**config.mk**
```make
export PLATFORM = ihp-sg13g2
export DESIGN_NAME = sprite_compositor
export DESIGN_NICKNAME = d
export VERILOG_FILES = /design/src/rtl/sprite_compositor.sv
export SDC_FILE = /design/constraint.sdc
export NUM_CORES = 1
export LEC_CHECK = 0
export ABC_AREA = 1
export BUFFER_PORTS_ARGS = -buffer_cell sg13g2_buf_2
export CAP_MARGIN = 15
export CORE_ASPECT_RATIO = 0.75
export CORE_UTILIZATION = 25
export DETAILED_ROUTE_END_ITERATION = 10
export GPL_ROUTABILITY_DRIVEN = 0
export PLACE_DENSITY_LB_ADDON = 0.15
export SLEW_MARGIN = 20
export SYNTH_ARGS = -nofsm -noshare
export SYNTH_HDL_FRONTEND = slang
export SYNTH_SLANG_ARGS = --single-unit
```
**constraint.sdc**
```tcl
create_clock -name clk_0 -period 2.35 [get_ports clk_0]
set_input_delay 0.47 -clock clk_0 [delete_from_list [all_inputs] [get_ports clk_0]]
set_output_delay 0.47 -clock clk_0 [all_outputs]
set_load 0.01 [all_outputs]
```
**src/rtl/sprite_compositor.sv**
```systemverilog
// sprite_compositor: layers N_SPR rectangular sprites, a dashed centre net,
// an overlay layer and a background colour into registered RGB.
// Two-stage pixel pipeline: stage 1 runs the hit tests, stage 2 applies
// layer priority. Sprite attributes are taken from a shadow copy that is
// refreshed once per frame, at the first blanking line.
`timescale 1ns/1ps

module sprite_compositor #(
    parameter int N_SPR     = 4,
    parameter int COLOR_W   = 4,
    parameter int H_VIDEO   = 640,
    parameter int V_VIDEO   = 480,
    parameter int NET_EN    = 1,
    parameter int NET_W     = 12,
    parameter int NET_DASH  = 12,
    parameter int NET_PER   = 24,
    parameter logic [3*COLOR_W-1:0] NET_COLOR = '1
) (
    input  logic                         clk_0,
    input  logic                         rst,
    input  logic [9:0]                   pixel_x,
    input  logic [9:0]                   pixel_y,
    input  logic                         video_on,
    input  logic [10*N_SPR-1:0]          spr_x,
    input  logic [10*N_SPR-1:0]          spr_y,
    input  logic [10*N_SPR-1:0]          spr_w,
    input  logic [10*N_SPR-1:0]          spr_h,
    input  logic [N_SPR-1:0]             spr_en,
    input  logic [3*COLOR_W*N_SPR-1:0]   spr_color,
    input  logic [3*COLOR_W-1:0]         bg_color,
    input  logic                         ovl_pixel,
    input  logic                         ovl_only,
    input  logic [3*COLOR_W-1:0]         ovl_color,
    output logic [COLOR_W-1:0]           red,
    output logic [COLOR_W-1:0]           green,
    output logic [COLOR_W-1:0]           blue,
    output logic                         video_on_q
);

    localparam int RGB_W = 3 * COLOR_W;
    localparam int CNT_W = 5;

    // Net occupies the half-open column range [NET_X0, NET_X1).
    localparam logic [9:0]       NET_X0    = 10'(H_VIDEO / 2 - NET_W / 2);
    localparam logic [10:0]      NET_X1    = 11'(H_VIDEO / 2 - NET_W / 2 + NET_W);
    localparam logic [9:0]       V_LOAD    = 10'(V_VIDEO);
    localparam logic [CNT_W-1:0] CNT_LAST  = CNT_W'(NET_PER - 1);
    localparam logic [CNT_W-1:0] CNT_DASH  = CNT_W'(NET_DASH);

    // ------------------------------------------------------------------
    // Shadow attribute registers
    // ------------------------------------------------------------------
    logic [10*N_SPR-1:0]  sh_x_q;
    logic [10*N_SPR-1:0]  sh_y_q;
    logic [10*N_SPR-1:0]  sh_w_q;
    logic [10*N_SPR-1:0]  sh_h_q;
    logic [N_SPR-1:0]     sh_en_q;
    logic [RGB_W*N_SPR-1:0] sh_color_q;

    logic shadow_load;

    // The swap happens at the start of the first line below the active area,
    // so the whole next frame sees one consistent attribute set.
    assign shadow_load = (pixel_x == 10'd0) && (pixel_y == V_LOAD);

    // Enable shadow: cleared by reset so no sprite shows before the first swap.
    always_ff @(posedge clk_0) begin
        // NOTE: clocked blocks use non-blocking assignments so every register
        // samples the values that were present before the edge.
        if (rst) begin
            sh_en_q <= '0;
        end else if (shadow_load) begin
            sh_en_q <= spr_en;
        end
    end

    // Geometry and colour shadows: loaded with the enables, never reset.
    always_ff @(posedge clk_0) begin
        // NOTE: these wide shadow registers deliberately have no reset; they
        // are only observed through sh_en_q, which is reset.
        if (shadow_load) begin
            sh_x_q     <= spr_x;
            sh_y_q     <= spr_y;
            sh_w_q     <= spr_w;
            sh_h_q     <= spr_h;
            sh_color_q <= spr_color;
        end
    end

    // ------------------------------------------------------------------
    // Centre-net line counter
    // ------------------------------------------------------------------
    // net_cnt_d is the count that belongs to the line of the current pixel,
    // so line 0 already sees zero on its first pixel.
    logic [CNT_W-1:0] net_cnt_q;
    logic [CNT_W-1:0] net_cnt_d;

    // Next line count: clear on the first pixel of a frame, step at each active line start.
    always_comb begin
        // NOTE: every combinational output gets a default first, so no path
        // leaves it unassigned and no latch is inferred.
        net_cnt_d = net_cnt_q;
        if (pixel_x == 10'd0) begin
            if (pixel_y == 10'd0) begin
                net_cnt_d = '0;
            end else if (pixel_y < V_LOAD) begin
                net_cnt_d = (net_cnt_q == CNT_LAST) ? '0 : net_cnt_q + 1'b1;
            end
        end
    end

    // Line counter register.
    always_ff @(posedge clk_0) begin
        if (rst) begin
            net_cnt_q <= '0;
        end else begin
            net_cnt_q <= net_cnt_d;
        end
    end

    logic net_hit_d;
    assign net_hit_d = (NET_EN != 0)
                    && (net_cnt_d < CNT_DASH)
                    && (pixel_x >= NET_X0)
                    && ({1'b0, pixel_x} < NET_X1);

    // ------------------------------------------------------------------
    // Stage 1: per-sprite hit tests on the shadow copy
    // ------------------------------------------------------------------
    logic [N_SPR-1:0] spr_hit;

    for (genvar g = 0; g < N_SPR; g++) begin : g_hit
        logic [10:0] x_end;
        logic [10:0] y_end;

        // 11-bit ends: a sprite running past column/line 1023 clips instead of wrapping.
        assign x_end = {1'b0, sh_x_q[10*g +: 10]} + {1'b0, sh_w_q[10*g +: 10]};
        assign y_end = {1'b0, sh_y_q[10*g +: 10]} + {1'b0, sh_h_q[10*g +: 10]};

        // Half-open intervals: zero width or height never hits.
        assign spr_hit[g] = sh_en_q[g]
                         && (pixel_x >= sh_x_q[10*g +: 10])
                         && ({1'b0, pixel_x} < x_end)
                         && (pixel_y >= sh_y_q[10*g +: 10])
                         && ({1'b0, pixel_y} < y_end);
    end

    logic             spr_any_d;
    logic [RGB_W-1:0] spr_rgb_d;

    // Priority pick among hit sprites: walking from the top index down lets the lowest index win.
    always_comb begin
        spr_any_d = 1'b0;
        spr_rgb_d = '0;
        for (int i = N_SPR - 1; i >= 0; i--) begin
            if (spr_hit[i]) begin
                spr_any_d = 1'b1;
                spr_rgb_d = sh_color_q[RGB_W*i +: RGB_W];
            end
        end
    end

    logic             s1_von_q;
    logic             s1_ovl_q;
    logic             s1_ovl_only_q;
    logic             s1_net_q;
    logic             s1_spr_q;
    logic [RGB_W-1:0] s1_spr_rgb_q;

    // Stage 1 register: hit results and the qualifiers that travel with the pixel.
    always_ff @(posedge clk_0) begin
        if (rst) begin
            s1_von_q      <= 1'b0;
            s1_ovl_q      <= 1'b0;
            s1_ovl_only_q <= 1'b0;
            s1_net_q      <= 1'b0;
            s1_spr_q      <= 1'b0;
            s1_spr_rgb_q  <= '0;
        end else begin
            s1_von_q      <= video_on;
            s1_ovl_q      <= ovl_pixel;
            s1_ovl_only_q <= ovl_only;
            s1_net_q      <= net_hit_d;
            s1_spr_q      <= spr_any_d;
            s1_spr_rgb_q  <= spr_rgb_d;
        end
    end

    // ------------------------------------------------------------------
    // Stage 2: layer priority and output register
    // ------------------------------------------------------------------
    logic [RGB_W-1:0] rgb_d;
    logic [RGB_W-1:0] rgb_q;
    logic             von_q;

    // Layer priority: blanking, overlay-only mode, overlay, sprites, net, background.
    always_comb begin
        rgb_d = bg_color;
        if (!s1_von_q) begin
            rgb_d = '0;
        end else if (s1_ovl_only_q) begin
            rgb_d = s1_ovl_q ? ovl_color : '0;
        end else if (s1_ovl_q) begin
            rgb_d = ovl_color;
        end else if (s1_spr_q) begin
            rgb_d = s1_spr_rgb_q;
        end else if (s1_net_q) begin
            rgb_d = NET_COLOR;
        end
    end

    // Output register: RGB and the matching video_on.
    always_ff @(posedge clk_0) begin
        if (rst) begin
            rgb_q <= '0;
            von_q <= 1'b0;
        end else begin
            rgb_q <= rgb_d;
            von_q <= s1_von_q;
        end
    end

    assign red        = rgb_q[3*COLOR_W-1:2*COLOR_W];
    assign green      = rgb_q[2*COLOR_W-1:COLOR_W];
    assign blue       = rgb_q[COLOR_W-1:0];
    assign video_on_q = von_q;

endmodule

```
# ---- Yosys cells after proc, flatten, opt, wreduce, memory -nomap -nowiden
# Index checks and enable logic that the tools add are counted.
dict set report totals {
  ff_bits 247
  in_bits 261
  output_inout_bits 13
  word_cells 86
}
dict set report op_classes {
  n_addsub 9
  n_lt_le_gt_ge 20
  n_eq_ne 2
  mux 17
  n_bitwise 1
  n_reduce_logical 22
}
# operator n
set op_table {}
lappend op_table {{$mux W12} 9}
lappend op_table {{$add A10 B10 Y11} 8}
lappend op_table {{$lt A10 B11 Y1} 8}
lappend op_table {{$ge A10 B10 Y1} 8}
lappend op_table {{$logic_not A10 Y1} 2}
lappend op_table {{$lt A10 B9 Y1 const B} 2}
lappend op_table {{$mux W5} 4}
lappend op_table {{$logic_and A1 B1 Y1} 19}
lappend op_table {{$eq A10 B9 Y1 const B} 1}
lappend op_table {{$ge A10 B9 Y1 const B} 1}
lappend op_table {{$add A5 B1 Y5 const B} 1}
lappend op_table {{$eq A5 B5 Y1 const B} 1}
lappend op_table {{$lt A5 B4 Y1 const B} 1}
lappend op_table {{$mux W1} 4}
lappend op_table {{$reduce_or A2 Y1} 1}
lappend op_table {{$not A1 Y1} 1}

# ---- Depth between registers and ports, before layout
# Gate-level depths: netlist of the first run.
dict set report logic_depth {
  depth_word 9
  depth_mapped 26
  mapped_depth_nobuf 25
}

# ---- Worst setup path after synthesis of the first run
# No wires, ideal clock.
dict set report synth_path {
  path_kind {input to register}
  startpoint {input port pixel_y[1]}
  endpoint {register s1_spr_rgb_q[10]}
  setup_ns 0.122
  arrival_time_ns 1.919
  required_ns 2.228
  path_slack_ns 0.310
  path_stages 22
  path_buffers 2
  path_cell_list {buf_1 inv_1 nor2_1 a21oi_1 nand3_1 nand2_1 nand2b_1 nand2_1 nand2_1 nor2_1 nor2b_1 nand3_1 nor2b_1 nor2_1 nor2_1 nor2b_1 nor2b_2 buf_4 nand3_1 nand2_2 nand3_1 a21oi_2}
}
dict set report synth_via {
  elab_chain_len 7
  word_cells_on_any_way 20
  cone_classes {order compare: 8; mux: 4; reduce/logical: 8}
}
# element line_no
set synth_lines {}
lappend synth_lines {{start: declaration} 22} ;# input logic [9:0] pixel_y,
lappend synth_lines {{$ge A10 B10 Y1} 144} ;# && (pixel_y >= sh_y_q[10*g +: 10])
lappend synth_lines {{$logic_and A1 B1 Y1} 144}
lappend synth_lines {{$logic_and A1 B1 Y1} 145} ;# && ({1'b0, pixel_y} < y_end);
lappend synth_lines {{$mux W12 (3 in a row)} 156} ;# if (spr_hit[i]) begin
lappend synth_lines {{$mux W12 *} 156}
lappend synth_lines {{end signal: assignment} 185} ;# s1_spr_rgb_q <= spr_rgb_d;
lappend synth_lines {{end: declaration} 168} ;# logic [RGB_W-1:0] s1_spr_rgb_q;
# Every way passes the cells marked *; elsewhere a longest branch is shown, timed or not.
# A chain may end at the register's enable or synchronous reset.

# ---- Final worst setup path of the first run
dict set report layout_path {
  startpoint {input port pixel_y[2]}
  endpoint {register s1_spr_rgb_q[5]}
}
# Same word-level chain as after synthesis.

==> results.tsv, run 1 <==
stage	metric	value	unit
route	route.detailed.drc	0	
global_route	grt_pass1_wl	106000	microns
global_route	grt_use_metal2	15.9	%
pwr	leakage	4910	nW
global_route	grt_pass1_vias	14745	
setup_path	crit_required	2.50	ns
flow_run	cap_violations	0	
finish	postLayoutCellArea	34600	sq um
global_route	antenna_found_initial	0	
placed_design	placed_cells	2517	
timing	period_minus_slack	2.16	ns
yosys	netlist_instances	1982	
finish	area_growth_syn_to_layout	23.4	%
clock_tree	clock_latency	0.28	ns
yosys	ys_types	36	
finish	drive_gt1_share	18.2	%
timing	drv_fanout	0	
route	vias_per_cell	5.34	
pwr	irDropWorstVdd	6.66	mV
yosys	seq_area_frac_synth	43.1	%
finish	post-route-util	31.2	%
global_route	overflow	0	
yosys	synth_flop_cell	dfrbpq_1	
global_route	grt-busiest-layer	Metal2	
timing	rsz0062_at_grt	yes	
timing	slew_headroom	88.7	%
clock_tree	numCtsBuffers	40	
clock_tree	holdBufCountCts	0	
pwr	power_density	285	nW/um^2
status	status	completed	
route	drtAntennaViolNets	0	
placed_design	hpwl	59700	microns
timing	fin_crit_sh	91.9	%
setup_path	worstPathCellList	buf_2 -> inv_1 -> buf_1 -> a22oi_1 -> a22oi_1 -> o21ai_1 -> a22oi_1 -> o21ai_1 -> nand4_1 -> nand2_1 -> nand3_1 -> a21oi_2 -> nand2_2 -> buf_8 -> buf_4 -> o21ai_1 -> a21oi_2	
timing	finalMaxSlewViolations	0	
global_route	grt.total_usage	6.74	%
placed_design	io_buffers	273	
floorplan	io_pins	274	
hold_path	hold_path.class	flop to flop	
clock_tree	htreeDepth	3	
placed_design	place_area	32300	sq um
floorplan	core-area	111000	sq um
global_route	grt_max_degree	9	
timing	tns	0	ns
clock_tree	clkSinkCount	247	
clock_tree	clk_pin_slew	0.03	ns
route	first_pass_iters	4	
timing	worst_pin_slew	0.284	ns
route	drt-total-wl	71900	microns
setup_path	critPathArrivalTime	2.31	ns
timing	whs	0.293	ns
floorplan	taps	0	
yosys	avgSynthCellArea	14.2	sq um
floorplan	start_util	25.3	%
route	vias	13874	
clock_tree	cts_buffer_depth	3	
setup_path	worstSetupPathType	primary input to flop	
setup_path	crit_path_start_kind	primary input	
global_route	use_metal4	0	%
yosys	synth.cell_area	28100	sq um
clock_tree	cts_root_buf	buf_16	
floorplan	dieHeight	325	microns
yosys	ys_ff_latch	247	
setup_path	slowest_delay	0.16	ns
timing	setup_viol	0	
floorplan	fp.dieArea	137000	sq um
finish	fin_cells	2596	
clock_tree	cts_tree	built	
setup_path	end_kind	flop	
global_route	gr-usage-metal3	11.4	%
route	drt_iter0_markers	527	
floorplan	rows	76	
yosys	yosys_warnings	1	
timing	skew	0.00654	ns
timing	hold_violations	0	
finish	fin_nets	2857	
floorplan	die_x	422	microns
timing	fmaxAchievable	0.463	GHz
finish	n_antenna_cell	0	
setup_path	crit_fanout	6	
setup_path	cpMaxStageDelayCell	buf_1	
route	routedWlPerCell	27.7	microns
flip-flops by register name, summed over array words and instances, names as in the netlist:
signal and flops:
sh_x_q 40, s1_ovl_only_q 1, sh_en_q 4, net_cnt_q 5, s1_von_q 1, video_on_q 1, s1_net_q 1, s1_ovl_q 1
rgb_q 12, s1_spr_rgb_q 12, sh_w_q 40, sh_y_q 40, s1_spr_q 1, sh_color_q 48, sh_h_q 40
logic make-up after synthesis:
| group | Yosys count | share of synthesized area (%) |
|---|---|---|
| multiplexers | 123 | 7.96 |
| AO/OA/AOI/OAI | 340 | 12.1 |
| AND/OR/NAND/NOR | 893 | 26.1 |
| XOR/XNOR | 40 | 2.07 |
| flip-flops | 247 | 43.1 |
| other | 1 | 0.0259 |
| buffers and inverters | 338 | 8.64 |
metrics by stage:
| step | setup WS (ns) | power, W |
|---|---|---|
| 2_1_floorplan | 0.310 | 0.00573 |
| 3_3_place_gp | -0.250 | 0.00598 |
| 3_5_place_dp | -0.224 | 0.00598 |
| 4_1_cts | 0.0677 | 0.00996 |
| 5_1_grt | -0.0265 | 0.0102 |
| 6_report | 0.191 | 0.00987 |
final cells by class:
class / count / area [sq um]
clock buffer: 41 / 1860
clock inverter: 1 / 5.44
fill: 7540 / 76400
inverter: 217 / 1190
multi-input combinational: 1396 / 13600
sequential: 247 / 12100
tie: 247 / 1790
timing repair buffer: 447 / 4010
worst max-delay path: cells and delay by family:
family / cells / cell delay (ns)
compound gates: 8 / 0.89
buf+inv: 5 / 0.49
simple gates: 4 / 0.45
routing by layer:
layer,vias up,wire (microns)
Metal5,-,0
Metal4,0,830
Metal3,137,32600
Metal1,7640,-
Metal2,6097,38400
power by group:
group	switching (W)	internal, W
clock network	0.00139	0.00254
registers	0.00000202	0.00550
logic	0.000256	0.000183
total	0.00165	0.00822
worst paths after layout:
kind / from / slack [ns] / end / cells after the start
setup / recovery: pixel_y[2] / 0.19 / s1_spr_rgb_q[5] / 17
hold / removal: net_cnt_q[1] / 0.29 / net_cnt_q[1] / 2
setup reg to reg: sh_w_q[11] / 0.21 / s1_spr_rgb_q[2] / 21
hold reg to reg: net_cnt_q[1] / 0.29 / net_cnt_q[1] / 2
cells in the mapped netlist (all sizes together) (17+ instances only):
cell type / count / share of area [%]
nand3: 156 / 5.0
nor2: 149 / 3.9
nor2b: 33 / 1.2
dfrbpq: 247 / 43
a21o: 17 / 0.77
buf: 121 / 4.4
inv: 217 / 4.2
o21ai: 161 / 5.2
a21oi: 99 / 3.5
nand2b: 49 / 1.6
xor2: 24 / 1.2
a22oi: 47 / 1.8
nand2: 463 / 13
mux2: 123 / 8.0
cell usage in the layout (no fill, tap or decap), types with 6 or more instances in the layout:
master and n:
a221oi_1 16, nand3b_1 11, xnor2_1 16, xor2_1 24
inv_1 215, nor2b_1 22, buf_1 134, a21oi_1 83
nor2b_2 11, mux2_1 122, nand4_1 9, tiehi 247
nor3_2 12, buf_4 9, buf_2 294, o21ai_1 161
a22oi_1 47, nor2_2 6, a21oi_2 16, nor2_1 143
nand2_1 405, nand2_2 58, dfrbpq_1 239, dfrbpq_2 8
buf_8 10, buf_16 41, a21o_1 17, nand3_1 156
nand2b_1 47
timing repair:
item	4_1_cts	5_1_grt
resized for setup	0	39
setup buffers	0	37
endpoints found under the setup margin	0	13
endpoints found under the hold margin	0	0
Note: power is estimated with default switching activity, not from simulation.
==> run 2, diff against run 1 <==
==> constraint.sdc (replaced) <==
create_clock -name clk_0 -period 1.8 [get_ports clk_0]
set_input_delay 0.36 -clock clk_0 [delete_from_list [all_inputs] [get_ports clk_0]]
set_output_delay 0.36 -clock clk_0 [all_outputs]
set_load 0.01 [all_outputs]
==> results.tsv, run 2 (synthesis results as in run 1) <==
stage	metric	value	unit	change
placed_design	io_buffers	273		unchanged
floorplan	io_pins	274		unchanged
clock_tree	clk_pin_slew	0.03	ns	about the same
floorplan	core-area	111000	sq um	unchanged
setup_path	critPathArrivalTime	2.19	ns	-0.12 ns
status	violations	negative setup slack		
route	vias	14507		+4.6%
global_route	grt.total_usage	7.04	%	+0.31 points
clock_tree	cts_tree	built		
setup_path	end_kind	flop		
finish	largest_reg_flops	48		unchanged
hold_path	hold_path.class	primary input to flop		
route	first_pass_iters	5		+1
clock_tree	numCtsBuffers	40		unchanged
global_route	overflow	0		unchanged
route	dr_wl_metal4	726	microns	-13%
setup_path	worstSetupPathType	flop to flop		
finish	area_growth_syn_to_layout	33.1	%	
floorplan	fp.dieArea	137000	sq um	unchanged
global_route	grt_pass1_wl	111000	microns	+4.5%
setup_path	crit_path_start_kind	flop		
route	drtAntennaViolNets	0		unchanged
floorplan	die_x	422	microns	unchanged
finish	final_common_cell	nand2_1		
floorplan	taps	0		unchanged
placed_design	hpwl	62600	microns	+4.8%
floorplan	start_util	25.3	%	unchanged
clock_tree	cts_buffer_depth	3		unchanged
hold_path	min_from	video_on		
setup_path	r2r_start	sh_y_q[30]		
timing	finalMaxSlewViolations	0		unchanged
clock_tree	htreeDepth	3		unchanged
global_route	grt_max_degree	9		unchanged
pwr	leakage	4780	nW	-2.7%
timing	period_minus_slack	2.04	ns	
timing	whs	0.241	ns	-0.0519 ns
hold_path	hold_depth	2		unchanged
route	route.detailed.drc	0		unchanged
timing	fin_crit_sh	113	%	
floorplan	rows	76		unchanged
route	drt_iter0_markers	555		+5.3%
route	metal3WireLength	33500	microns	+2.5%
pwr	irDropWorstVdd	22.5	mV	+240%
timing	fmaxAchievable	0.491	GHz	
timing	fin_ws	-0.236	ns	-0.427 ns
finish	layout_common_cells	nand2_1 (400), buf_1 (315), buf_2 (313)		
finish	n_antenna_cell	0		unchanged
route	routedWlPerCell	26.1	microns	-5.6%
timing	skew	0.00645	ns	-0.0000837 ns
timing	setup_viol	13		+13
global_route	grt_pass1_vias	15515		+5.2%
finish	post-route-util	33.6	%	+2.5 points
clock_tree	cts_root_buf	buf_16		
placed_design	place_area	35000	sq um	+8.6%
finish	postLayoutCellArea	37300	sq um	+7.9%
route	vias_per_cell	5.09		-4.8%
setup_path	reg2reg_depth	23		+9.5%
timing	drv_fanout	0		unchanged
route	wl_metal2	40300	microns	+4.9%
status	status	finished with violations		
floorplan	dieHeight	325	microns	unchanged
setup_path	crit_required	1.96	ns	-0.54 ns
placed_design	place_ws	-0.445	ns	-0.221 ns
finish	drive_gt1_share	19.5	%	+1.4 points
timing	hold_violations	0		unchanged
finish	fin_nets	3111		+8.9%
route	drt-total-wl	74500	microns	+3.6%
clock_tree	clock_latency	0.28	ns	about the same
timing	tns	-2.78	ns	-2.78 ns
timing	slew_headroom	89.2	%	+0.54 points
clock_tree	clkSinkCount	247		unchanged
timing	worst_pin_slew	0.271	ns	-0.0136 ns
clock_tree	holdBufCountCts	0		unchanged
hold_path	holdPathEnd	s1_von_q		
finish	fillers	7460		-1.1%
finish	regMostFlops	sh_color_q		
setup_path	crit_fanout	8		+2
setup_path	reg2reg_slack	-0.24	ns	-0.45 ns
setup_path	r2r-end	s1_spr_rgb_q[4]		
timing	rsz0062_at_grt	yes		
global_route	antenna_found_initial	0		unchanged
flow_run	cap_violations	0		unchanged
pwr	power_density	347	nW/um^2	+22%
[run 2: cell count changes in the layout (fill, tap and decap cells not counted), moves of 7 or more]
| cell | change |
|---|---|
| buf_1 | +181 |
| buf_2 | +19 |
| buf_4 | +12 |
| buf_8 | +39 |
| nor2_1 | -7 |
| nor2_2 | +7 |
| nor3_1 | +8 |
| nor3_2 | -8 |
[run 2: area by class of cell]
| class | count | area, sq um | area share, % |
|---|---|---|---|
| clock inverters | 1 | 5.44 | 0.0146 |
| flip-flops and latches | 247 | 12100 | 32.4 |
| tie cells | 247 | 1790 | 4.80 |
| inverters | 217 | 1190 | 3.20 |
| repair buffers | 701 | 6720 | 18.0 |
| clock buffers | 41 | 1860 | 4.98 |
| multi-input cells | 1396 | 13600 | 36.6 |
[run 2: critical path, cell delays in order, from the launching register on]
cell,delay [ns]
dfrbpq_2,0.19
nand2_2,0.07
o21ai_1,0.12
nand2_1,0.08
o21ai_1,0.08
nand2_2,0.10
buf_8,0.09
nand3_1,0.03
nand2_1,0.06
xnor2_1,0.13
nor2_1,0.06
a21oi_1,0.08
nand2_1,0.06
nor2b_1,0.08
nor2_2,0.05
nor2_2,0.05
nor2b_2,0.04
nor2b_2,0.06
buf_8,0.10
buf_16,0.07
nand3_1,0.08
nand2_2,0.04
nand3_1,0.10
a21oi_2,0.08
[run 2: report_power, final]
group          total [W]  internal (W)  switching, W
registers        0.00718       0.00717    0.00000244
clock network    0.00516       0.00332       0.00184
logic           0.000636      0.000288      0.000348
total             0.0130        0.0108       0.00219
[run 2: stage by stage]
step / cells / total power (W)
6_report: 2850 / 0.0130
5_1_grt: 2850 / 0.0134
4_1_cts: 2842 / 0.0131
3_5_place_dp: 2785 / 0.00787
3_3_place_gp: 2785 / 0.00787
2_1_floorplan: 2228 / 0.00749
[run 2: how the worst max path moves through the flow]
| stage | from | end | slack [ns] |
|---|---|---|---|
| 6_report | sh_y_q[30] | s1_spr_rgb_q[4] | -0.24 |
| 5_1_grt | sh_y_q[30] | s1_spr_rgb_q[1] | -0.50 |
| 4_1_cts | sh_w_q[1] | s1_spr_rgb_q[0] | -0.25 |
| 3_5_place_dp | pixel_x[0] | s1_spr_rgb_q[7] | -0.45 |
| 3_3_place_gp | pixel_x[0] | s1_spr_rgb_q[3] | -0.48 |
| 2_1_floorplan | sh_y_q[1] | s1_spr_rgb_q[10] | -0.09 |
[run 2: layer usage]
metal | part of all wire [%] | vias up | global-route usage [%]
Metal5 | 0 | - | 0
Metal4 | 0.97 | 0 | 0
Metal3 | 45 | 148 | 11.8
Metal2 | 54 | 6184 | 16.8
Metal1 | - | 8175 | -
[run 2: what timing repair did]
item                       CTS  global route
setup buffers               15             8
hold endpoints to repair     0             0
pin swaps                   14            42
resized for setup           17            39
setup endpoints to repair   13            14
==> run 3, diff against run 2 <==
--- a/config.mk
+++ b/config.mk
@@ -5,9 +5,7 @@
 export SDC_FILE = /design/constraint.sdc
 export NUM_CORES = 1
 export LEC_CHECK = 0
-export ABC_AREA = 1
 export BUFFER_PORTS_ARGS = -buffer_cell sg13g2_buf_2
-export CAP_MARGIN = 15
 export CORE_ASPECT_RATIO = 0.75
 export CORE_UTILIZATION = 25
 export DETAILED_ROUTE_END_ITERATION = 10
==> results.tsv, run 3 <==
stage	metric	value	unit	change
status	status	finished with violations		
status	violations	negative setup slack		
finish	largest_reg_flops	48		unchanged
timing	fin_crit_sh	150	%	+36 points
clock_tree	clock_latency	0.28	ns	about the same
timing	slew_headroom	84.7	%	-4.5 points
route	drt-total-wl	83500	microns	+12%
setup_path	end_kind	flop		
yosys	yosys_warnings	1		unchanged
timing	setup_viol	13		unchanged
setup_path	critPathArrivalTime	2.84	ns	+0.65 ns
pwr	p_total	0.0132	W	+1.9%
timing	fmaxAchievable	0.372	GHz	-24%
pwr	power_density	329	nW/um^2	-5.4%
route	route.detailed.drc	0		unchanged
floorplan	core-area	122000	sq um	+10%
yosys	avgSynthCellArea	15.3	sq um	+8.1%
yosys	seq_area_frac_synth	39.3	%	-3.8 points
yosys	ys_ff_latch	247		unchanged
global_route	grt_pass1_vias	17015		+9.7%
yosys	synth.cell_area	30800	sq um	+9.7%
finish	fin_nets	3206		+3.1%
global_route	grt_pass1_wl	124000	microns	+12%
floorplan	dieHeight	339	microns	+4.2%
yosys	synth_flop_cell	dfrbpq_1		
route	vias_per_cell	5.48		+7.6%
setup_path	worstSetupPathType	flop to flop		
floorplan	start_util	25.1	%	-0.13 points
yosys	yosysMostFrequentCell	dfrbpq_1		
floorplan	die_x	440	microns	+4.3%
finish	n_antenna_cell	0		unchanged
setup_path	crit_required	1.95	ns	about the same
finish	layout_common_cells	buf_1 (491), buf_2 (353), tiehi (247)		
placed_design	io_buffers	273		unchanged
setup_path	r2r-end	s1_spr_rgb_q[8]		
hold_path	min_from	ovl_only		
route	drt_iter0_markers	769		+39%
route	routedWlPerCell	28.4	microns	+8.5%
finish	drive_gt1_share	16.2	%	-3.4 points
clock_tree	cts_buffer_depth	3		unchanged
timing	period_minus_slack	2.69	ns	+0.655 ns
yosys	ys_types	37		+2.8%
timing	worst_pin_slew	0.383	ns	+0.112 ns
timing	fin_ws	-0.891	ns	-0.655 ns
hold_path	hold_path.class	primary input to flop		
setup_path	r2r_start	sh_y_q[11]		
setup_path	cp-startpoint	sh_y_q[11]		
floorplan	taps	0		unchanged
clock_tree	htreeDepth	3		unchanged
clock_tree	clk_pin_slew	0.03	ns	about the same
yosys	synth_area_leaders	dfrbpq_1 (39%), mux2_1 (13%), o21ai_1 (5.3%), buf_1 (4.3%), xnor2_1 (3.7%)		
setup_path	crit_fanout	8		unchanged
timing	rsz0062_at_grt	yes		
floorplan	io_pins	274		unchanged
route	first_pass_iters	4		-1
global_route	antenna_found_initial	0		unchanged
global_route	grt_max_degree	9		unchanged
yosys	yosys-top-cells-count	dfrbpq_1 (247), mux2_1 (214), buf_1 (183)		
pwr	irDropWorstVdd	4.21	mV	-81%
setup_path	reg2reg_depth	16		-30%
route	drtAntennaViolNets	0		unchanged
finish	area_growth_syn_to_layout	30.7	%	
yosys	netlist_instances	2010		+1.4%
placed_design	hpwl	70500	microns	+13%
floorplan	rows	80		+5.3%
clock_tree	clkSinkCount	247		unchanged
global_route	overflow	0		unchanged
timing	skew	0.00676	ns	+0.000303 ns
flow_run	cap_violations	0		unchanged
pwr	leakage	5300	nW	+11%
hold_path	hold_depth	2		unchanged
global_route	grt.total_usage	7.17	%	+0.13 points
yosys	synth_top_cell_by_area	dfrbpq_1		
setup_path	reg2reg_slack	-0.89	ns	-0.66 ns
yosys	synth_top_area_share	39.3	%	-3.8 points
floorplan	fp.dieArea	149000	sq um	+8.7%
timing	finalMaxSlewViolations	0		unchanged
clock_tree	cts_root_buf	buf_16		
finish	post-route-util	32.9	%	-0.77 points
timing	drv_fanout	0		unchanged
clock_tree	cts_tree	built		
clock_tree	numCtsBuffers	40		unchanged
finish	final_common_cell	buf_1		
hold_path	holdPathEnd	s1_ovl_only_q		
clock_tree	holdBufCountCts	0		unchanged
setup_path	crit_path_start_kind	flop		
timing	hold_violations	0		unchanged
finish	regMostFlops	sh_color_q		
route	vias	16132		+11%
-- run 3: cell count changes after synthesis, moves of 63 or more --
cell and delta:
buf_1 +91, mux2_1 +92, inv_1 -129, nand2_1 -279, xnor2_1 +63, nand3_1 -101
-- run 3: worst max-delay path: stages, from the launching register on --
cell	delay [ns]
dfrbpq_2	0.20
a22oi_1	0.12
nor3_2	0.16
buf_1	0.10
nor4_1	0.04
or4_1	0.20
xnor2_1	0.16
nor2_1	0.11
a221oi_1	0.06
a221oi_1	0.22
buf_2	0.13
o21ai_1	0.15
a221oi_1	0.38
buf_4	0.24
buf_8	0.10
a21o_1	0.10
o21ai_1	0.07
-- run 3: logic make-up after synthesis --
kind of cell    after synthesis  share of synthesized area, %
simple gates                645                          18.6
compound gates              448                          15.3
buf+inv                     338                          8.61
flops                       247                          39.3
mux                         214                          12.6
xor+xnor                    117                          5.52
other cells                   1                        0.0236
-- run 3: per-stage QoR --
step	area, sq um	TNS, ns	setup WS [ns]	instances	hold slack, ns
3_3_place_gp	38200	-68.64	-1.06	2894	0.297
5_1_grt	40200	-15.41	-1.21	2945	0.186
6_report	40200	-11.22	-0.891	2945	0.240
4_1_cts	40200	-11.33	-0.889	2941	0.181
2_1_floorplan	32600	-5.06	-0.403	2256	0.266
3_5_place_dp	38200	-59.61	-1.03	2894	0.292
-- run 3: layout make-up --
| cell class | count | area, sq um |
|---|---|---|
| multi-input combinational | 1424 | 16100 |
| clock buffer | 41 | 1860 |
| tie | 247 | 1790 |
| fill | 8235 | 82100 |
| clock inverter | 1 | 5.44 |
| timing repair buffer | 900 | 7930 |
| sequential | 247 | 12100 |
| inverter | 85 | 463 |
-- run 3: metal layers --
layer / part of all wire (%) / global-route usage (%) / up-vias / routed length (microns)
Metal2: 55 / 17.6 / 7189 / 45800
Metal5: 0 / 0 / - / 0
Metal3: 44 / 11.6 / 210 / 36800
Metal4: 1.2 / 0.0112 / 0 / 1010
Metal1: - / - / 8733 / -
-- run 3: where the power goes --
part | total (W) | switching (W) | internal, W
sequential | 0.00745 | 0.00000395 | 0.00745
combinational | 0.000572 | 0.000326 | 0.000246
clock | 0.00519 | 0.00186 | 0.00332
-- run 3: what timing repair did --
| action | 4_1_cts | 5_1_grt |
|---|---|---|
| pin swaps | 31 | 13 |
| resized for setup | 13 | 4 |
| setup endpoints to repair | 13 | 47 |
| cloned | 0 | 0 |
| setup buffers | 5 | 4 |
-- run 3: how the worst max path moves through the flow --
| stage | cells after the start | endpoint | slack [ns] |
|---|---|---|---|
| finish | 16 | s1_spr_rgb_q[8] | -0.89 |
| CTS | 16 | s1_spr_rgb_q[8] | -0.89 |
| global route | 16 | s1_spr_rgb_q[8] | -1.21 |
| global placement | 16 | s1_spr_rgb_q[2] | -1.06 |
| detailed placement | 16 | s1_spr_rgb_q[2] | -1.03 |
| floorplan | 20 | s1_spr_rgb_q[10] | -0.40 |
